<file path="src/rtl/seq_mux_n.sv">
// seq_mux_n: registered N-to-1 multiplexer with manual select and round-robin auto-scan.
// Optional macro SEQ_MUX_PARITY_EN adds out_par, the registered XOR of the data held in out.
// All outputs come straight from flops; there is no combinational input-to-output path.
module seq_mux_n #(
    parameter int unsigned N     = 4,
    parameter int unsigned W     = 8,
    parameter int unsigned SELW  = 2,
    parameter int unsigned DWELL = 4
) (
    input  logic            clk,
    input  logic            rst_n,
    input  logic [N*W-1:0]  in_bus,
    input  logic [SELW-1:0] sel,
    input  logic            mode,
    input  logic            en,
    output logic [W-1:0]    out,
    output logic            out_valid,
    output logic [SELW-1:0] cur_ch
`ifdef SEQ_MUX_PARITY_EN
    ,
    output logic            out_par
`endif
);

    localparam int unsigned      CNTW     = (DWELL > 1) ? $clog2(DWELL) : 1;
    localparam logic [CNTW-1:0]  CNT_LAST = CNTW'(DWELL - 1);
    localparam logic [SELW-1:0]  CH_LAST  = SELW'(N - 1);
    localparam logic [SELW:0]    N_EXT    = (SELW + 1)'(N);

    typedef enum logic [1:0] {StIdle, StManual, StScan} state_e;

    state_e          r_state;
    state_e          w_state_nxt;
    logic [SELW-1:0] r_ptr;
    logic [SELW-1:0] w_ptr_nxt;
    logic [CNTW-1:0] r_cnt;
    logic [CNTW-1:0] w_cnt_nxt;
    logic [W-1:0]    r_out;
    logic [SELW-1:0] r_cur_ch;
    logic [SELW-1:0] w_cur_nxt;
    logic            r_valid;
    logic            w_valid_nxt;

    logic            w_sel_legal;
    logic [SELW-1:0] w_start_ch;
    logic [SELW-1:0] w_ptr_adv;
    logic [SELW-1:0] w_idx;
    logic            w_load;
    logic [W-1:0]    w_data;

    // Select legality and the channel a fresh scan starts from.
    always_comb begin
        w_sel_legal = ({1'b0, sel} < N_EXT);
        w_start_ch  = w_sel_legal ? sel : '0;
        w_ptr_adv   = (r_ptr == CH_LAST) ? '0 : r_ptr + SELW'(1);
    end

    // Next-state, pointer/dwell update and which channel (if any) is loaded into out.
    always_comb begin
        w_state_nxt = r_state;
        w_ptr_nxt   = r_ptr;
        w_cnt_nxt   = r_cnt;
        w_cur_nxt   = r_cur_ch;
        w_valid_nxt = 1'b0;
        w_idx       = r_ptr;
        w_load      = 1'b0;
        if (en) begin
            if (!mode) begin
                w_state_nxt = StManual;
                // Illegal select holds out/cur_ch and only drops valid.
                if (w_sel_legal) begin
                    w_idx       = sel;
                    w_load      = 1'b1;
                    w_cur_nxt   = sel;
                    w_valid_nxt = 1'b1;
                end
            end else if (r_state != StScan) begin
                // Entry edge counts as the first dwell cycle of the start channel.
                w_state_nxt = StScan;
                w_ptr_nxt   = w_start_ch;
                w_cnt_nxt   = '0;
                w_idx       = w_start_ch;
                w_load      = 1'b1;
                w_cur_nxt   = w_start_ch;
                w_valid_nxt = 1'b1;
            end else begin
                if (r_cnt == CNT_LAST) begin
                    w_ptr_nxt = w_ptr_adv;
                    w_cnt_nxt = '0;
                end else begin
                    w_cnt_nxt = r_cnt + CNTW'(1);
                end
                w_idx       = w_ptr_nxt;
                w_load      = 1'b1;
                w_cur_nxt   = w_ptr_nxt;
                w_valid_nxt = 1'b1;
            end
        end
    end

    // Channel data mux driven by the chosen index.
    always_comb begin
        w_data = '0;
        for (int k = 0; k < int'(N); k++) begin
            if (w_idx == SELW'(k)) begin
                w_data = in_bus[k*W +: W];
            end
        end
    end

    // State, pointer, dwell counter and output registers.
    always_ff @(posedge clk or negedge rst_n) begin
        if (!rst_n) begin
            r_state  <= StIdle;
            r_ptr    <= '0;
            r_cnt    <= '0;
            r_out    <= '0;
            r_cur_ch <= '0;
            r_valid  <= 1'b0;
        end else begin
            r_state  <= w_state_nxt;
            r_ptr    <= w_ptr_nxt;
            r_cnt    <= w_cnt_nxt;
            r_cur_ch <= w_cur_nxt;
            r_valid  <= w_valid_nxt;
            if (w_load) begin
                r_out <= w_data;
            end
        end
    end

    assign out       = r_out;
    assign out_valid = r_valid;
    assign cur_ch    = r_cur_ch;

`ifdef SEQ_MUX_PARITY_EN
    logic r_par;

    // Parity register follows every load of out and holds with it.
    always_ff @(posedge clk or negedge rst_n) begin
        if (!rst_n) begin
            r_par <= 1'b0;
        end else if (w_load) begin
            r_par <= ^w_data;
        end
    end

    assign out_par = r_par;
`endif

endmodule

</file>
<file path="config.mk">
export PLATFORM = ihp-sg13g2
export DESIGN_NAME = seq_mux_n
export DESIGN_NICKNAME = d
export VERILOG_FILES = /design/src/rtl/seq_mux_n.sv
export SDC_FILE = /design/constraint.sdc
export NUM_CORES = 1
export LEC_CHECK = 0
export BUFFER_PORTS_ARGS = -buffer_cell sg13g2_buf_2
export CORE_AREA = 20 20 83 86
export DETAILED_ROUTE_END_ITERATION = 10
export DIE_AREA = 0 0 103 106
export HOLD_SLACK_MARGIN = 0.05
export PLACE_DENSITY = 0.82
export SYNTH_ARGS = -nofsm -noshare
export SYNTH_HDL_FRONTEND = slang
export SYNTH_SLANG_ARGS = --single-unit
</file>
<file path="constraint.sdc">
create_clock -name clk -period 2.75 [get_ports clk]
set_input_delay 0.1375 -clock clk [delete_from_list [all_inputs] [get_ports clk]]
set_output_delay 0.1375 -clock clk [all_outputs]
set_load 0.005 [all_outputs]
</file>
<file path="ihp-sg13g2_excerpts/config.mk">
# From ihp-sg13g2/config.mk (excerpt)
# A value set with ?= is a default, which the design's own settings replace.
export DONT_USE_CELLS += \
sg13g2_lgcp_1 \
sg13g2_sighold \
sg13g2_slgcp_1 \
sg13g2_dfrbp_2
export IO_PLACER_V ?= Metal2
export IO_PLACER_H ?= Metal3
export MIN_ROUTING_LAYER    ?= Metal2
export MAX_ROUTING_LAYER    ?= Metal5
</file>
<file path="ihp-sg13g2_excerpts/tech.lef">
# From ihp-sg13g2/lef/sg13g2_tech.lef (excerpt)
LAYER Metal2
  TYPE ROUTING ;
  DIRECTION VERTICAL ;
  PITCH 0.48 ;
  WIDTH 0.20 ;
END Metal2
LAYER Metal3
  TYPE ROUTING ;
  DIRECTION HORIZONTAL ;
  PITCH 0.42 ;
  WIDTH 0.20 ;
END Metal3
LAYER Metal4
  TYPE ROUTING ;
  DIRECTION VERTICAL ;
  PITCH 0.48 ;
  WIDTH 0.20 ;
END Metal4
LAYER Metal5
  TYPE ROUTING ;
  DIRECTION HORIZONTAL ;
  PITCH 0.42 ;
  WIDTH 0.20 ;
END Metal5
# From ihp-sg13g2/lef/sg13g2_stdcell.lef (excerpt)
SITE CoreSite
  CLASS CORE ;
  SIZE 0.48 BY 3.78 ;
END CoreSite
</file>
<file path="ihp-sg13g2_excerpts/setRC.tcl">
# From ihp-sg13g2/setRC.tcl (excerpt)
# kohm/um and pF/um, for estimates until the routed wires are extracted.
set_layer_rc -layer Metal2 -resistance 2.53519E-03 -capacitance 1.69121E-04
set_layer_rc -layer Metal3 -resistance 1.54329E-03 -capacitance 1.82832E-04
set_layer_rc -layer Metal4 -resistance 6.31424E-04 -capacitance 1.66454E-04
set_layer_rc -layer Metal5 -resistance 6.84051E-04 -capacitance 8.57431E-05
set_wire_rc -signal -resistance 2.07259E-03 -capacitance 1.73072E-04
set_wire_rc -clock -resistance 2.48603E-03 -capacitance 1.44812E-04
</file>
<file path="ihp-sg13g2_excerpts/cells.lib">
/* Excerpt of the cell library that the flow read, with its values unchanged. Cells: for some kinds
   of gate, the type with the most instances after synthesis of run 1. Some cells of the worst setup
   path after synthesis of run 1 are included. Delay tables are given for some arcs of that path,
   cut to the rows and columns near its slews and loads. Where several tables fit an arc's edges,
   the slowest sets its delay; tables that set no delay on this path are left out. Other cells,
   attributes and tables are omitted. */
/* ihp-sg13g2/lib/sg13g2_stdcell_typ_1p20V_25C.lib */
library (sg13g2_stdcell_typ_1p20V_25C) {
  delay_model : table_lookup;
  capacitive_load_unit (1,pf);
  leakage_power_unit : "1pW";
  time_unit : "1ns";
  voltage_unit : "1V";
  input_threshold_pct_fall : 50;
  input_threshold_pct_rise : 50;
  nom_temperature : 25;
  nom_voltage : 1.2;
  output_threshold_pct_fall : 50;
  output_threshold_pct_rise : 50;
  slew_lower_threshold_pct_fall : 20;
  slew_lower_threshold_pct_rise : 20;
  slew_upper_threshold_pct_fall : 80;
  slew_upper_threshold_pct_rise : 80;
  operating_conditions (sg13g2_stdcell_typ_1p20V_25C) {
    process : 1;
    temperature : 25;
    voltage : 1.2;
  }
  lu_table_template (TIMING_DELAY_7x7ds1) {
    variable_1 : input_net_transition;
    variable_2 : total_output_net_capacitance;
  }
  cell (sg13g2_a221oi_1) {
    area : 14.5152;
    cell_leakage_power : 157.856;
    pin (Y) {
      direction : "output";
      function : "!((A1*A2)+(B1*B2)+C1)";
    }
    pin (A1) {
      direction : "input";
      capacitance : 0.00296655;
    }
    pin (A2) {
      direction : "input";
      capacitance : 0.00300247;
    }
    pin (B1) {
      direction : "input";
      capacitance : 0.00292453;
    }
    pin (B2) {
      direction : "input";
      capacitance : 0.00302059;
    }
    pin (C1) {
      direction : "input";
      capacitance : 0.0028559;
    }
  }
  cell (sg13g2_and3_1) {
    area : 12.7008;
    pin (X) {
      direction : "output";
      function : "(A*B*C)";
      timing () {
        related_pin : "C";
        timing_sense : positive_unate;
        timing_type : combinational;
        cell_rise (TIMING_DELAY_7x7ds1) {
          index_1 ("0.0186, 0.0966");
          index_2 ("0.001, 0.0234, 0.039");
          values ( \
            "0.102966, 0.178324, 0.22243", \
            "0.132, 0.208011, 0.252019" \
          );
        }
      }
    }
    pin (A) {
      direction : "input";
      capacitance : 0.00253572;
    }
    pin (B) {
      direction : "input";
      capacitance : 0.00251441;
    }
    pin (C) {
      direction : "input";
      capacitance : 0.00252248;
    }
  }
  cell (sg13g2_buf_2) {
    area : 9.072;
    pin (X) {
      direction : "output";
      function : "A";
      timing () {
        related_pin : "A";
        timing_sense : positive_unate;
        timing_type : combinational;
        cell_rise (TIMING_DELAY_7x7ds1) {
          index_1 ("0.0186, 0.0966, 0.174");
          index_2 ("0.001, 0.0468");
          values ( \
            "0.0560683, 0.126202", \
            "0.0935084, 0.164723", \
            "0.117733, 0.190429" \
          );
        }
      }
    }
    pin (A) {
      direction : "input";
      capacitance : 0.00261926;
    }
  }
  cell (sg13g2_dfrbpq_1) {
    area : 48.9888;
    cell_leakage_power : 510.516;
    pin (Q) {
      direction : "output";
      function : "IQ";
    }
    pin (CLK) {
      direction : "input";
      capacitance : 0.00276968;
    }
    pin (D) {
      direction : "input";
      capacitance : 0.00141962;
    }
    pin (RESET_B) {
      direction : "input";
      capacitance : 0.00508666;
    }
    ff (IQ,IQN) {
      clear : "RESET_B'";
      clocked_on : "CLK";
      next_state : "D";
    }
  }
  cell (sg13g2_inv_1) {
    area : 5.4432;
    cell_leakage_power : 63.0032;
    pin (Y) {
      direction : "output";
      function : "!(A)";
    }
    pin (A) {
      direction : "input";
      capacitance : 0.00286745;
    }
  }
  cell (sg13g2_mux2_1) {
    area : 18.144;
    cell_leakage_power : 246.339;
    pin (X) {
      direction : "output";
      function : "(!S*A0)+(S*A1)";
      timing () {
        related_pin : "S";
        timing_sense : negative_unate;
        timing_type : combinational;
        when : "(A0 * !A1)";
        cell_fall (TIMING_DELAY_7x7ds1) {
          index_1 ("0.0186, 0.0966, 0.174");
          index_2 ("0.001, 0.0234");
          values ( \
            "0.138607, 0.204684", \
            "0.171992, 0.237997", \
            "0.193266, 0.259153" \
          );
        }
      }
    }
    pin (A0) {
      direction : "input";
      capacitance : 0.00278055;
    }
    pin (A1) {
      direction : "input";
      capacitance : 0.00288461;
    }
    pin (S) {
      direction : "input";
      capacitance : 0.00505031;
    }
  }
  cell (sg13g2_o21ai_1) {
    area : 9.072;
    cell_leakage_power : 126.64;
    pin (Y) {
      direction : "output";
      function : "!((A1+A2)*B1)";
      timing () {
        related_pin : "A2";
        timing_sense : negative_unate;
        timing_type : combinational;
        cell_fall (TIMING_DELAY_7x7ds1) {
          index_1 ("0.0186, 0.0966");
          index_2 ("0.001, 0.0234, 0.039");
          values ( \
            "0.0393224, 0.133673, 0.19786", \
            "0.0625656, 0.168741, 0.233757" \
          );
        }
      }
    }
    pin (A1) {
      direction : "input";
      capacitance : 0.00337155;
    }
    pin (A2) {
      direction : "input";
      capacitance : 0.0033406;
    }
    pin (B1) {
      direction : "input";
      capacitance : 0.00320963;
    }
  }
}
</file>
## Word level (Yosys, flattened, before mapping)

Cells that the tools add are included.

- Flip-flop bits (word level): 17

- Add/subtract/negate cells: 2
- Eq/ne operators: 7
- Multiplexer cells: 14
- Reduce and logical (&&, ||, !) cells: 3

Operator list:

| cell | number |
|---|---|
| two-way mux 8 bit | 4 |
| two-way mux 2 bit | 9 |
| == test 2 bit (second input constant) | 4 |
| adder 2 x 1 -> 2 bit (second input constant) | 2 |
| AND reduction 2 bit | 2 |
| == test 2 x 1 -> 1 bit (second input constant) | 1 |
| logical NOT 2 bit | 1 |
| != test 2 x 1 -> 1 bit (second input constant) | 1 |
| != test 2 bit (second input constant) | 1 |
| two-way mux 1 bit | 1 |

## Logic depth before layout (Yosys ltp)

Gate-level depths: netlist of run 1.

- Depth after elaboration: 11
- Mapped depth: 7
- Mapped depth without buffers: 5

## Worst setup path before layout of run 1

Ideal clock, no wire load.

- Path kind: register -> register
- Start: register r_ptr[0]
- End: register r_out[0], in the netlist out[0]
- Data arrival time: 0.998 ns
- Required time: 2.612 ns
- Setup slack: 1.614 ns
- Cell stages (with the launch flop): 8
- Clock period less this slack: 1.136 ns
- Cells stage by stage: dfrbpq_1 -> and3_1 -> buf_2 -> o21ai_1 -> a22oi_1 -> buf_4 -> mux2_1 -> a221oi_1

- Longest elaborated chain between the ends: 11

Ends and longest elaborated chain:

| what | RTL line | text |
|---|---|---|
| start, declared | 34 | `logic [SELW-1:0] r_ptr;` |
| start signal, assigned | 122 | `r_ptr <= w_ptr_nxt;` |
| adder 2 x 1 -> 2 bit / == test 2 bit (equally long branches) | 55 | `w_ptr_adv = (r_ptr == CH_LAST) ? '0 : r_ptr + SELW'(1);` |
| two-way mux 2 bit | 55 |  |
| two-way mux 2 bit | 87 | `if (r_cnt == CNT_LAST) begin` |
| two-way mux 2 bit | 77 | `end else if (r_state != StScan) begin` |
| two-way mux 2 bit | 68 | `if (!mode) begin` |
| two-way mux 2 bit * | 67 | `if (en) begin` |
| logical NOT 2 bit | 105 | `if (w_idx == SELW'(k)) begin` |
| two-way mux 8 bit (3 in a row) | 105 |  |
| two-way mux 8 bit * | 105 |  |
| end signal, assigned | 127 | `r_out <= w_data;` |
| end, declared | 38 | `logic [W-1:0] r_out;` |

Mark *: on every way between the ends. The rest lies on a longest branch, timed or not.
A chain may end at the register's enable or synchronous reset.

## Final worst setup path of run 1

- Start: register r_state[1]
- End: register r_out[0], in the netlist out[0]

- Longest elaborated chain between the ends: 9

Ends and longest elaborated chain:

| what | RTL line | text |
|---|---|---|
| start, declared | 32 | `state_e r_state;` |
| start signal, assigned | 114 | `r_state <= StIdle;` |
| start signal, assigned | 121 | `r_state <= w_state_nxt;` |
| != test 2 bit * | 77 |  |
| two-way mux 2 bit * | 77 |  |
| two-way mux 2 bit * | 68 |  |
| two-way mux 2 bit * | 67 |  |
| logical NOT 2 bit | 105 |  |
| two-way mux 8 bit (3 in a row) | 105 |  |
| two-way mux 8 bit * | 105 |  |

Marked as above.

## The excerpt's cells in the synthesized netlist of run 1

Instances and area:

| library cell | number | area of all instances (um2) |
|---|---|---|
| inv_1 | 31 | 168.7 |
| dfrbpq_1 | 17 | 832.8 |
| a221oi_1 | 15 | 217.7 |
| mux2_1 | 11 | 199.6 |
| o21ai_1 | 10 | 90.7 |
| and3_1 | 2 | 25.4 |
| buf_2 | 1 | 9.1 |
| other types (17) | 41 | 404.5 |
| all cells | 128 | 1,948.6 |

## Slew, load and delay along the worst setup path after synthesis of run 1

Ideal clock, no wire load.

- Path kind: register -> register
- Launch clock arrival: 0.0000 ns

Arcs:

| library cell | timing arc | edge in and out | slew at the input (ns) | load capacitance (pF) | cell delay (ns) | output arrival (ns) |
|---|---|---|---|---|---|---|
| dfrbpq_1 | CLK to Q | rise to rise | 0.0000 | 0.0196 | 0.2014 | 0.2014 |
| and3_1 | C to X | rise to rise | 0.0885 | 0.0027 | 0.1346 | 0.3360 |
| buf_2 | A to X | rise to rise | 0.0324 | 0.0181 | 0.0889 | 0.4250 |
| o21ai_1 | A2 to Y | rise to fall | 0.0486 | 0.0059 | 0.0699 | 0.4949 |
| a22oi_1 | B1 to Y | fall to rise | 0.0570 | 0.0039 | 0.0893 | 0.5841 |
| buf_4 | A to X | rise to rise | 0.0775 | 0.0408 | 0.1352 | 0.7194 |
| mux2_1 | S to X | rise to fall | 0.0585 | 0.0030 | 0.1615 | 0.8808 |
| a221oi_1 | B2 to Y | fall to rise | 0.0349 | 0.0014 | 0.1170 | 0.9979 |

- Data arrival time: 0.9979 ns
- Required time: 2.6120 ns
- Setup slack: 1.6141 ns

==> results of run 1 <==
-- through the flow --
step	std cells	util (%)	cell area (um2)	power, mW	setup slack, ps
after floorplan	128	-	1949	0.4575	1614
after global placement	176	62.55	2361	0.5068	1283
after detailed placement	176	62.55	2361	0.5135	1185
after CTS	184	64.18	2422	0.6077	1138
after global routing	184	64.18	2422	0.6335	1053
final	184	64.18	2422	0.6055	1142
-- logic make-up after synthesis --
| group | count (synthesis) | synth area share (%) |
|---|---|---|
| AND/OR/NAND/NOR | 27 | 12.10 |
| buffers and inverters | 36 | 11.73 |
| XOR/XNOR | 2 | 1.490 |
| AO/OA/AOI/OAI | 34 | 20.67 |
| multiplexers | 12 | 11.27 |
| flip-flops | 17 | 42.74 |
-- worst min path at each step --
stage,to,from,slack [ps]
after global routing,out_valid$_DFF_PN0_,en,80
after CTS,out_valid$_DFF_PN0_,en,80
final,out_valid$_DFF_PN0_,en,90
after global placement,out_valid$_DFF_PN0_,en,290
after detailed placement,out_valid$_DFF_PN0_,en,290
after floorplan,out_valid$_DFF_PN0_,en,170
-- layout make-up --
cell class | instances | area, um2
fill | 207 | 1352
multi-input combinational | 75 | 887.2
sequential | 17 | 832.8
timing repair buffer | 53 | 471.7
inverter | 31 | 168.7
clock buffer | 5 | 45.36
clock inverter | 3 | 16.33
-- flip-flops by register name, indices dropped and copies added (netlist names) --
| signal | count |
|---|---|
| out_valid | 1 |
| r_ptr | 2 |
| out | 8 |
| cur_ch | 2 |
| r_cnt | 2 |
| r_state | 2 |
-- power by group --
part           total (mW)  internal [mW]  switching [mW]
combinational       0.122         0.0643          0.0578
clock              0.0963         0.0393          0.0570
sequential          0.387          0.371          0.0164
total               0.606          0.474           0.131
-- metal layers --
metal | track usage, % | up-vias
Metal5 | 0 | -
Metal4 | 0.3678 | 0
Metal3 | 8.163 | 37
Metal2 | 18.21 | 473
Metal1 | - | 560
-- cells in the mapped netlist --
library cell / instances / area, um2
a221oi_1: 15 / 217.7
or2_2: 1 / 10.89
nand2b_1: 2 / 18.14
a21o_1: 2 / 25.40
nand2_1: 7 / 50.80
xnor2_1: 1 / 14.52
nand3b_1: 1 / 12.70
mux2_1: 11 / 199.6
and4_1: 1 / 14.52
nor2_1: 8 / 58.06
nor3_1: 1 / 9.072
dfrbpq_1: 17 / 832.8
and3_1: 2 / 25.40
buf_1: 1 / 7.258
inv_1: 31 / 168.7
nor2b_1: 1 / 9.072
buf_2: 1 / 9.072
mux2_2: 1 / 19.96
a21oi_1: 4 / 36.29
o21ai_1: 10 / 90.72
buf_4: 3 / 43.55
and2_1: 3 / 27.22
a22oi_1: 3 / 32.55
xor2_1: 1 / 14.52
==> qor.csv, run 1 <==
metric;value;unit
Skew-Pair Late Insertion Delay;200;ps
total CTS buffers;5;
flops & latches, synth;17;
synthesized net count;166;
CTS tree;built;
Netlist cell types;24;
most frequent cells in the layout;53 x buf_2, 34 x inv_1, 17 x dfrbpq_1;
crit share post-route;58.49;%
Peak VDD IR;0.001758;V
Worst Path Required;2800;ps
CP max stage delay;390;ps
Setup crit end kind;flop;
Metal4 WL post-DR;200;um
critical path launch point type;flop;
largest net degree at the start of global routing;9;
final setup violating endpoints;0;
R2R depth;5;
postcts setup bufs;0;
std cell rows;16;
CP Capture Point;out[0]$_DFFE_PN0P_;
share of cells above drive strength 1;29.89;%
synthesized area per cell;15.22;um2
Max Fanout on Critical Path;8;
total gr overflow;0;
CP bufs+invs;0;
vias per cell;5.815;
clock sink count;17;
core footprint;3774;um2
drt wl/cell;25.35;um
worst-path cell chain;nand3b_1, mux2_2, a22oi_1, mux2_1, a221oi_1;
vias in the first global route;1068;
CTS H-Tree Depth;2;
Final Max Slew Viols;0;
Synth Instances;128;
Top Metal Used;Metal4;
cts hold-fix bufs;0;
max_slew headroom;80.53;%
final hold slack;91.18;ps
initial antenna violation count;0;
CP Data Arrival Time;1650;ps
DRT Pass-1 Iters;4;
RSZ-0062 raised after global routing;false;
min Tclk post-route;1608;ps
Total Wirelength;4.665;mm
most common cell after layout, fill and taps aside;buf_2;
ANT cells;0;
Post-DP HPWL;3.912;mm
pwr dens;250.0;nW/um2
Iteration-0 DRC Markers;70;
clock tree buffer depth;2;
DRT Metal2 WL;2.700;mm
Detail Route Antenna Nets;0;
I/O Buffers;48;
die area;10920;um2
Tightest Pin Transition;488.2;ps
WP depth;5;
sequential area share after synthesis;42.74;%
Top delay family on crit path;compound AO/OA/AOI/OAI gates;
status;finished, final reports clean;
first-pass GRT wire length;7.243;mm
Die X;103;um
max cap viols;0;
Area growth syn-to-layout;24.30;%
hold-critical path depth;1;
r2r startpoint;r_state[1]$_DFFE_PN0P_;
Clock Root Buffer;buf_2;
CTS clk-pin slew, worst paths;60;ps
io pins;49;
Hold Crit Class;primary input to flop;
Die H;106;um
max-fanout violation count;0;
tapcell count;0;
Clock Skew;9.109;ps
reg-to-reg critical path endpoint;out[0]$_DFFE_PN0P_;
register-to-register setup slack;1140;ps
Setup TNS;0;ps
leakage;95.27;nW
Initial Utilization;51.63;%
routed wl Metal3;1.764;mm
f_max;0.6217;GHz
cts repair resizes;0;
Yosys warning total;1;
Worst setup startpoint;r_state[1]$_DFFE_PN0P_;
Residual DRC;0;
final net count;221;
Total GRT Usage;6.281;%
endpoints failing hold;0;
CP Class;flop to flop;
GPL Wtd Cong;0.5476;
CP max-delay cell;a22oi_1;
via count;1070;
synthesized area;1949;um2
Note: power is estimated with default switching activity, not from simulation.
==> run 2: changes to the inputs <==
--- a/config.mk
+++ b/config.mk
@@ -6,11 +6,11 @@
 export NUM_CORES = 1
 export LEC_CHECK = 0
 export BUFFER_PORTS_ARGS = -buffer_cell sg13g2_buf_2
-export CORE_AREA = 20 20 83 86
+export CORE_MARGIN = 20
+export CORE_UTILIZATION = 49
 export DETAILED_ROUTE_END_ITERATION = 10
-export DIE_AREA = 0 0 103 106
 export HOLD_SLACK_MARGIN = 0.05
-export PLACE_DENSITY = 0.82
+export PLACE_DENSITY = 0.8
 export SYNTH_ARGS = -nofsm -noshare
 export SYNTH_HDL_FRONTEND = slang
 export SYNTH_SLANG_ARGS = --single-unit
==> constraint.sdc (replaced) <==
create_clock -name clk -period 1.5 [get_ports clk]
set_input_delay 0.075 -clock clk [delete_from_list [all_inputs] [get_ports clk]]
set_output_delay 0.075 -clock clk [all_outputs]
set_load 0.005 [all_outputs]
==> qor.csv, run 2 (synthesized netlist as in run 1, its figures left out) <==
metric;value;unit;change
std cell rows;15;;-1
Hold Crit Class;primary input to flop;;
first-pass GRT wire length;7.207;mm;-0.50%
ANT cells;0;;unchanged
largest net degree at the start of global routing;9;;unchanged
most common cell after layout, fill and taps aside;buf_2;;
final setup violating endpoints;0;;unchanged
CP Class;primary input to flop;;
Setup crit end kind;flop;;
core footprint;3565;um2;-5.5%
Sw Pwr;0.2431;mW;+85%
most frequent cells in the layout;55 x buf_2, 34 x inv_1, 17 x dfrbpq_1;;
max-fanout violation count;0;;unchanged
CTS tree;built;;
Max Fanout on Critical Path;7;;-1
I/O Buffers;48;;unchanged
io pins;49;;unchanged
die area;10620;um2;-2.7%
share of cells above drive strength 1;30.00;%;+0.11 points
pwr dens;449.6;nW/um2;+80%
CTS clk-pin slew, worst paths;60;ps;about the same
tapcell count;0;;unchanged
Residual DRC;0;;unchanged
CP max-delay cell;dlygate4sd3_1;;
Top delay family on crit path;buffers and inverters;;
vias per cell;5.805;;-0.17%
max cap viols;0;;unchanged
Skew-Pair Late Insertion Delay;190;ps;about the same
final net count;227;;+2.7%
Clock Root Buffer;buf_2;;
CP max stage delay;350;ps;-40 ps
DRT Pass-1 Iters;4;;unchanged
clock tree buffer depth;2;;unchanged
combinational power share;20.8;%;+0.6 points
Area growth syn-to-layout;27.65;%;
Detail Route Antenna Nets;0;;unchanged
crit share post-route;99.07;%;
Die X;103.1;um;about the same
CP Data Arrival Time;1530;ps;-120 ps
final hold slack;120.8;ps;+29.58 ps
Clock Skew;8.301;ps;-0.8075 ps
status;finished, final reports clean;;
worst-path cell chain;dlygate4sd3_1, buf_2, nand3b_1, buf_1, buf_1, a221oi_1, buf_2, mux2_1, a221oi_1;;
Die H;103.1;um;-2.8%
drt wl/cell;24.69;um;-2.6%
Placed Area;2370;um2;+0.38%
DRT Metal2 WL;2.434;mm;-9.9%
routed wl Metal3;2.083;mm;+18%
sequential share of power;63.3;%;-0.6 points
max reg flops;8;;unchanged
Iteration-0 DRC Markers;118;;+69%
initial antenna violation count;0;;unchanged
min Tclk post-route;1486;ps;
Clk pwr share;15.9;%;about the same
sw frac;21.74;%;+0.076 points
Total GRT Usage;6.424;%;+0.14 points
f_max;0.6729;GHz;
Metal4 WL post-DR;173;um;-14%
max_slew headroom;87.29;%;+6.8 points
endpoints failing hold;0;;unchanged
Initial Utilization;54.66;%;+3.0 points
critical path launch point type;primary input;;
Peak VDD IR;0.005010;V;+190%
Total Wirelength;4.692;mm;+0.58%
leakage;80.83;nW;-15%
CP bufs+invs;5;;+5
total gr overflow;0;;unchanged
Post-DP HPWL;3.765;mm;-3.8%
Design Power;1.118;mW;+85%
CTS H-Tree Depth;2;;unchanged
Worst Path Required;1550;ps;-1250 ps
GPL Wtd Cong;0.5571;;+1.7%
Tightest Pin Transition;318.6;ps;-169.6 ps
Layout Cell Area excl Fill;2488;um2;+2.7%
clock sink count;17;;unchanged
total CTS buffers;5;;unchanged
Internal;0.8751;mW;+85%
vias in the first global route;1137;;+6.5%
via count;1103;;+3.1%
Final Max Slew Viols;0;;unchanged
run 2: changes by cell type in the layout (fill, tap and decap cells not counted):
cell           before  now
buf_1               5    7
buf_2              53   55
dlygate4sd3_1       0    2
run 2: cell type report:
cell class                      count  area [um2]
Fill cell                         184        1078
Clock inverter                      3       16.33
Timing Repair Buffer               59       537.1
Sequential cell                    17       832.8
Multi-Input combinational cell     75       887.2
Inverter                           31       168.7
Clock buffer                        5       45.36
run 2: routing by layer:
layer / track usage, % / share of wire (%) / up-vias
Metal2: 16.77 / 52 / 492
Metal4: 0 / 3.7 / 0
Metal3: 9.831 / 44 / 37
Metal5: 0 / 0 / -
Metal1: - / - / 574
run 2: worst paths after layout:
| check | cells after the start | start | slack [ps] | end |
|---|---|---|---|---|
| max | 9 | mode | 10 | out[6]$_DFFE_PN0P_ |
| min | 3 | in_bus[26] | 120 | out[2]$_DFFE_PN0P_ |
| max reg2reg | 7 | r_state[1]$_DFFE_PN0P_ | 120 | out[6]$_DFFE_PN0P_ |
| min reg2reg | 2 | out[1]$_DFFE_PN0P_ | 310 | out[1]$_DFFE_PN0P_ |
| max in group asynchronous | 3 | rst_n | 790 | out[6]$_DFFE_PN0P_ |
| min in group asynchronous | 2 | rst_n | 420 | r_ptr[0]$_DFFE_PN0P_ |
run 2: power by group through the flow:
stage / registers [mW] / clock network [mW] / logic (mW)
floorplan: 0.713 / 0 / 0.126
global placement: 0.714 / 0 / 0.217
detailed placement: 0.717 / 0 / 0.225
CTS: 0.708 / 0.186 / 0.229
global route: 0.714 / 0.202 / 0.257
finish: 0.708 / 0.178 / 0.232
run 2: repair_timing:
action / 4_1_cts / 5_1_grt
hold buffers: 2 / 0
endpoints found under the setup margin: 0 / 7
endpoints found under the hold margin: 2 / 0
setup buffers: 0 / 3
resized for setup: 0 / 0
run 2: tightest hold or removal path, delay by kind of cell:
kind	cells	cell delay (ps)
buffers and inverters	1	60
AOI/OAI and AO/OA	2	150
run 2: per-stage QoR:
step | std cells | setup slack (ps) | utilization [%] | setup TNS (ps)
5_1_grt | 190 | -30.83 | 69.77 | -75.60
3_3_place_gp | 177 | 213.4 | 66.46 | 0
3_5_place_dp | 177 | 132.4 | 66.46 | 0
6_report | 190 | 13.91 | 69.77 | 0
4_1_cts | 187 | 26.90 | 69.11 | 0
2_1_floorplan | 128 | 364.1 | - | 0
==> run 3: changes to the inputs <==
--- a/config.mk
+++ b/config.mk
@@ -6,11 +6,15 @@
 export NUM_CORES = 1
 export LEC_CHECK = 0
 export BUFFER_PORTS_ARGS = -buffer_cell sg13g2_buf_2
+export CELL_PAD_IN_SITES_DETAIL_PLACEMENT = 1
+export CELL_PAD_IN_SITES_GLOBAL_PLACEMENT = 2
+export CORE_ASPECT_RATIO = 0.9
 export CORE_MARGIN = 20
-export CORE_UTILIZATION = 49
+export CORE_UTILIZATION = 30
 export DETAILED_ROUTE_END_ITERATION = 10
 export HOLD_SLACK_MARGIN = 0.05
-export PLACE_DENSITY = 0.8
+export PLACE_DENSITY_LB_ADDON = 0.1
+export SKIP_CTS_REPAIR_TIMING = 1
 export SYNTH_ARGS = -nofsm -noshare
 export SYNTH_HDL_FRONTEND = slang
 export SYNTH_SLANG_ARGS = --single-unit
==> qor.csv, run 3 (synthesized netlist as in run 1, its figures left out) <==
metric;value;unit;change
status;finished, final reports clean;;
first-pass GRT wire length;7.855;mm;+9.0%
final setup violating endpoints;0;;unchanged
RSZ-0062 raised after global routing;false;;
most common cell after layout, fill and taps aside;buf_2;;
f_max;0.7529;GHz;+12%
endpoints failing hold;0;;unchanged
std cell rows;19;;+4
Initial Utilization;32.12;%;-23 points
Tightest Pin Transition;302.8;ps;-15.84 ps
Total Wirelength;5.185;mm;+11%
final hold slack;74.69;ps;-46.07 ps
GR Util Metal3;8.095;%;-1.7 points
io pins;49;;unchanged
Max Fanout on Critical Path;7;;unchanged
tapcell count;0;;unchanged
share of cells above drive strength 1;30.32;%;+0.32 points
Detail Route Antenna Nets;0;;unchanged
Final Max Slew Viols;0;;unchanged
CP max-delay cell;a221oi_1;;
Peak VDD IR;0.006432;V;+28%
Metal2 usage;12.04;%;-4.7 points
pwr dens;474.0;nW/um2;+5.4%
Die X;125.0;um;+21%
CP most frequent cell;a221oi_1;;
most frequent cells in the layout;50 x buf_2, 34 x inv_1, 17 x dfrbpq_1;;
CP max stage delay;310;ps;-40 ps
CTS H-Tree Depth;2;;unchanged
CP bufs+invs;1;;-4
core footprint;6067;um2;+70%
CTS clk-pin slew, worst paths;40;ps;-20 ps
Post-DP HPWL;4.267;mm;+13%
DRT Pass-1 Iters;4;;unchanged
final net count;225;;-0.88%
drt wl/cell;27.58;um;+12%
max cap viols;0;;unchanged
CP Data Arrival Time;1370;ps;-160 ps
CP Class;flop to flop;;
Skew-Pair Late Insertion Delay;190;ps;about the same
placed cells;179;;+1.1%
routing usage on Metal4;0.2548;%;+0.25 points
Top delay family on crit path;compound AO/OA/AOI/OAI gates;;
die area;14550;um2;+37%
worst-path cell chain;nand3b_1, buf_1, a221oi_1, mux2_1, a221oi_1;;
Area growth syn-to-layout;27.84;%;
clock sink count;17;;unchanged
Worst Path Required;1550;ps;about the same
critical path launch point type;flop;;
max reg flops;8;;unchanged
Residual DRC;0;;unchanged
I/O Buffers;48;;unchanged
initial antenna violation count;0;;unchanged
total CTS buffers;5;;unchanged
Die H;116.5;um;+13%
GPL Wtd Cong;0.5474;;-1.7%
GR peak layer;Metal2;;
largest net degree at the start of global routing;9;;unchanged
via count;1094;;-0.82%
Setup crit end kind;flop;;
max-fanout violation count;0;;unchanged
clock tree buffer depth;2;;unchanged
vias in the first global route;1200;;+5.5%
Clock Root Buffer;buf_4;;
Final Non-Filler Cells;188;;-1.1%
min Tclk post-route;1328;ps;-157.8 ps
total gr overflow;0;;unchanged
Clock Skew;3.669;ps;-4.632 ps
Setup TNS;0;ps;unchanged
ANT cells;0;;unchanged
vias per cell;5.819;;+0.24%
Total GRT Usage;4.972;%;-1.5 points
max_slew headroom;87.92;%;+0.63 points
leakage;219.2;nW;+170%
CTS tree;built;;
Iteration-0 DRC Markers;48;;-59%
Hold Crit Class;primary input to flop;;
crit share post-route;88.55;%;-11 points
-- run 3: cell type report --
| class | count | area, um2 |
|---|---|---|
| inverters | 31 | 168.7 |
| repair buffers | 57 | 513.5 |
| clock buffers | 5 | 72.58 |
| multi-input cells | 75 | 887.2 |
| flip-flops and latches | 17 | 832.8 |
| clock inverters | 3 | 16.33 |
| fillers | 445 | 3576 |
-- run 3: where the power goes --
group          internal (mW)  switching [mW]
combinational          0.121           0.108
sequential             0.682          0.0310
clock                  0.128           0.110
total                  0.932           0.249
-- run 3: final timing paths --
path                                             start                endpoint  slack (ps)  cells past startpoint
worst min-delay path                              mode  r_state[0]$_DFFE_PN0P_          70                      2
worst min register to register      out[2]$_DFFE_PN0P_      out[2]$_DFFE_PN0P_         310                      2
max in group asynchronous                        rst_n      out[7]$_DFFE_PN0P_         970                      3
min in group asynchronous                        rst_n      out[0]$_DFFE_PN0P_         120                      1
worst max register to register  r_state[0]$_DFFE_PN0P_      out[0]$_DFFE_PN0P_         170                      5
worst max-delay path            r_state[0]$_DFFE_PN0P_      out[0]$_DFFE_PN0P_         170                      5
-- run 3: routing by layer --
metal   wire length, um  vias to the layer above
Metal4               72                        0
Metal3             2309                        8
Metal5                0                        -
Metal1                -                      571
Metal2             2803                      515
-- run 3: through the flow --
stage               cell area [um2]  worst slack [ps]  power (mW)  util [%]
finish                         2491             171.7       1.181     41.06
global route                   2491             45.25       1.242     41.06
CTS                            2475             150.8       1.192     40.79
detailed placement             2386             172.5      0.9495     39.32
global placement               2386             218.6      0.9407     39.32
floorplan                      1949             364.1      0.8388         -
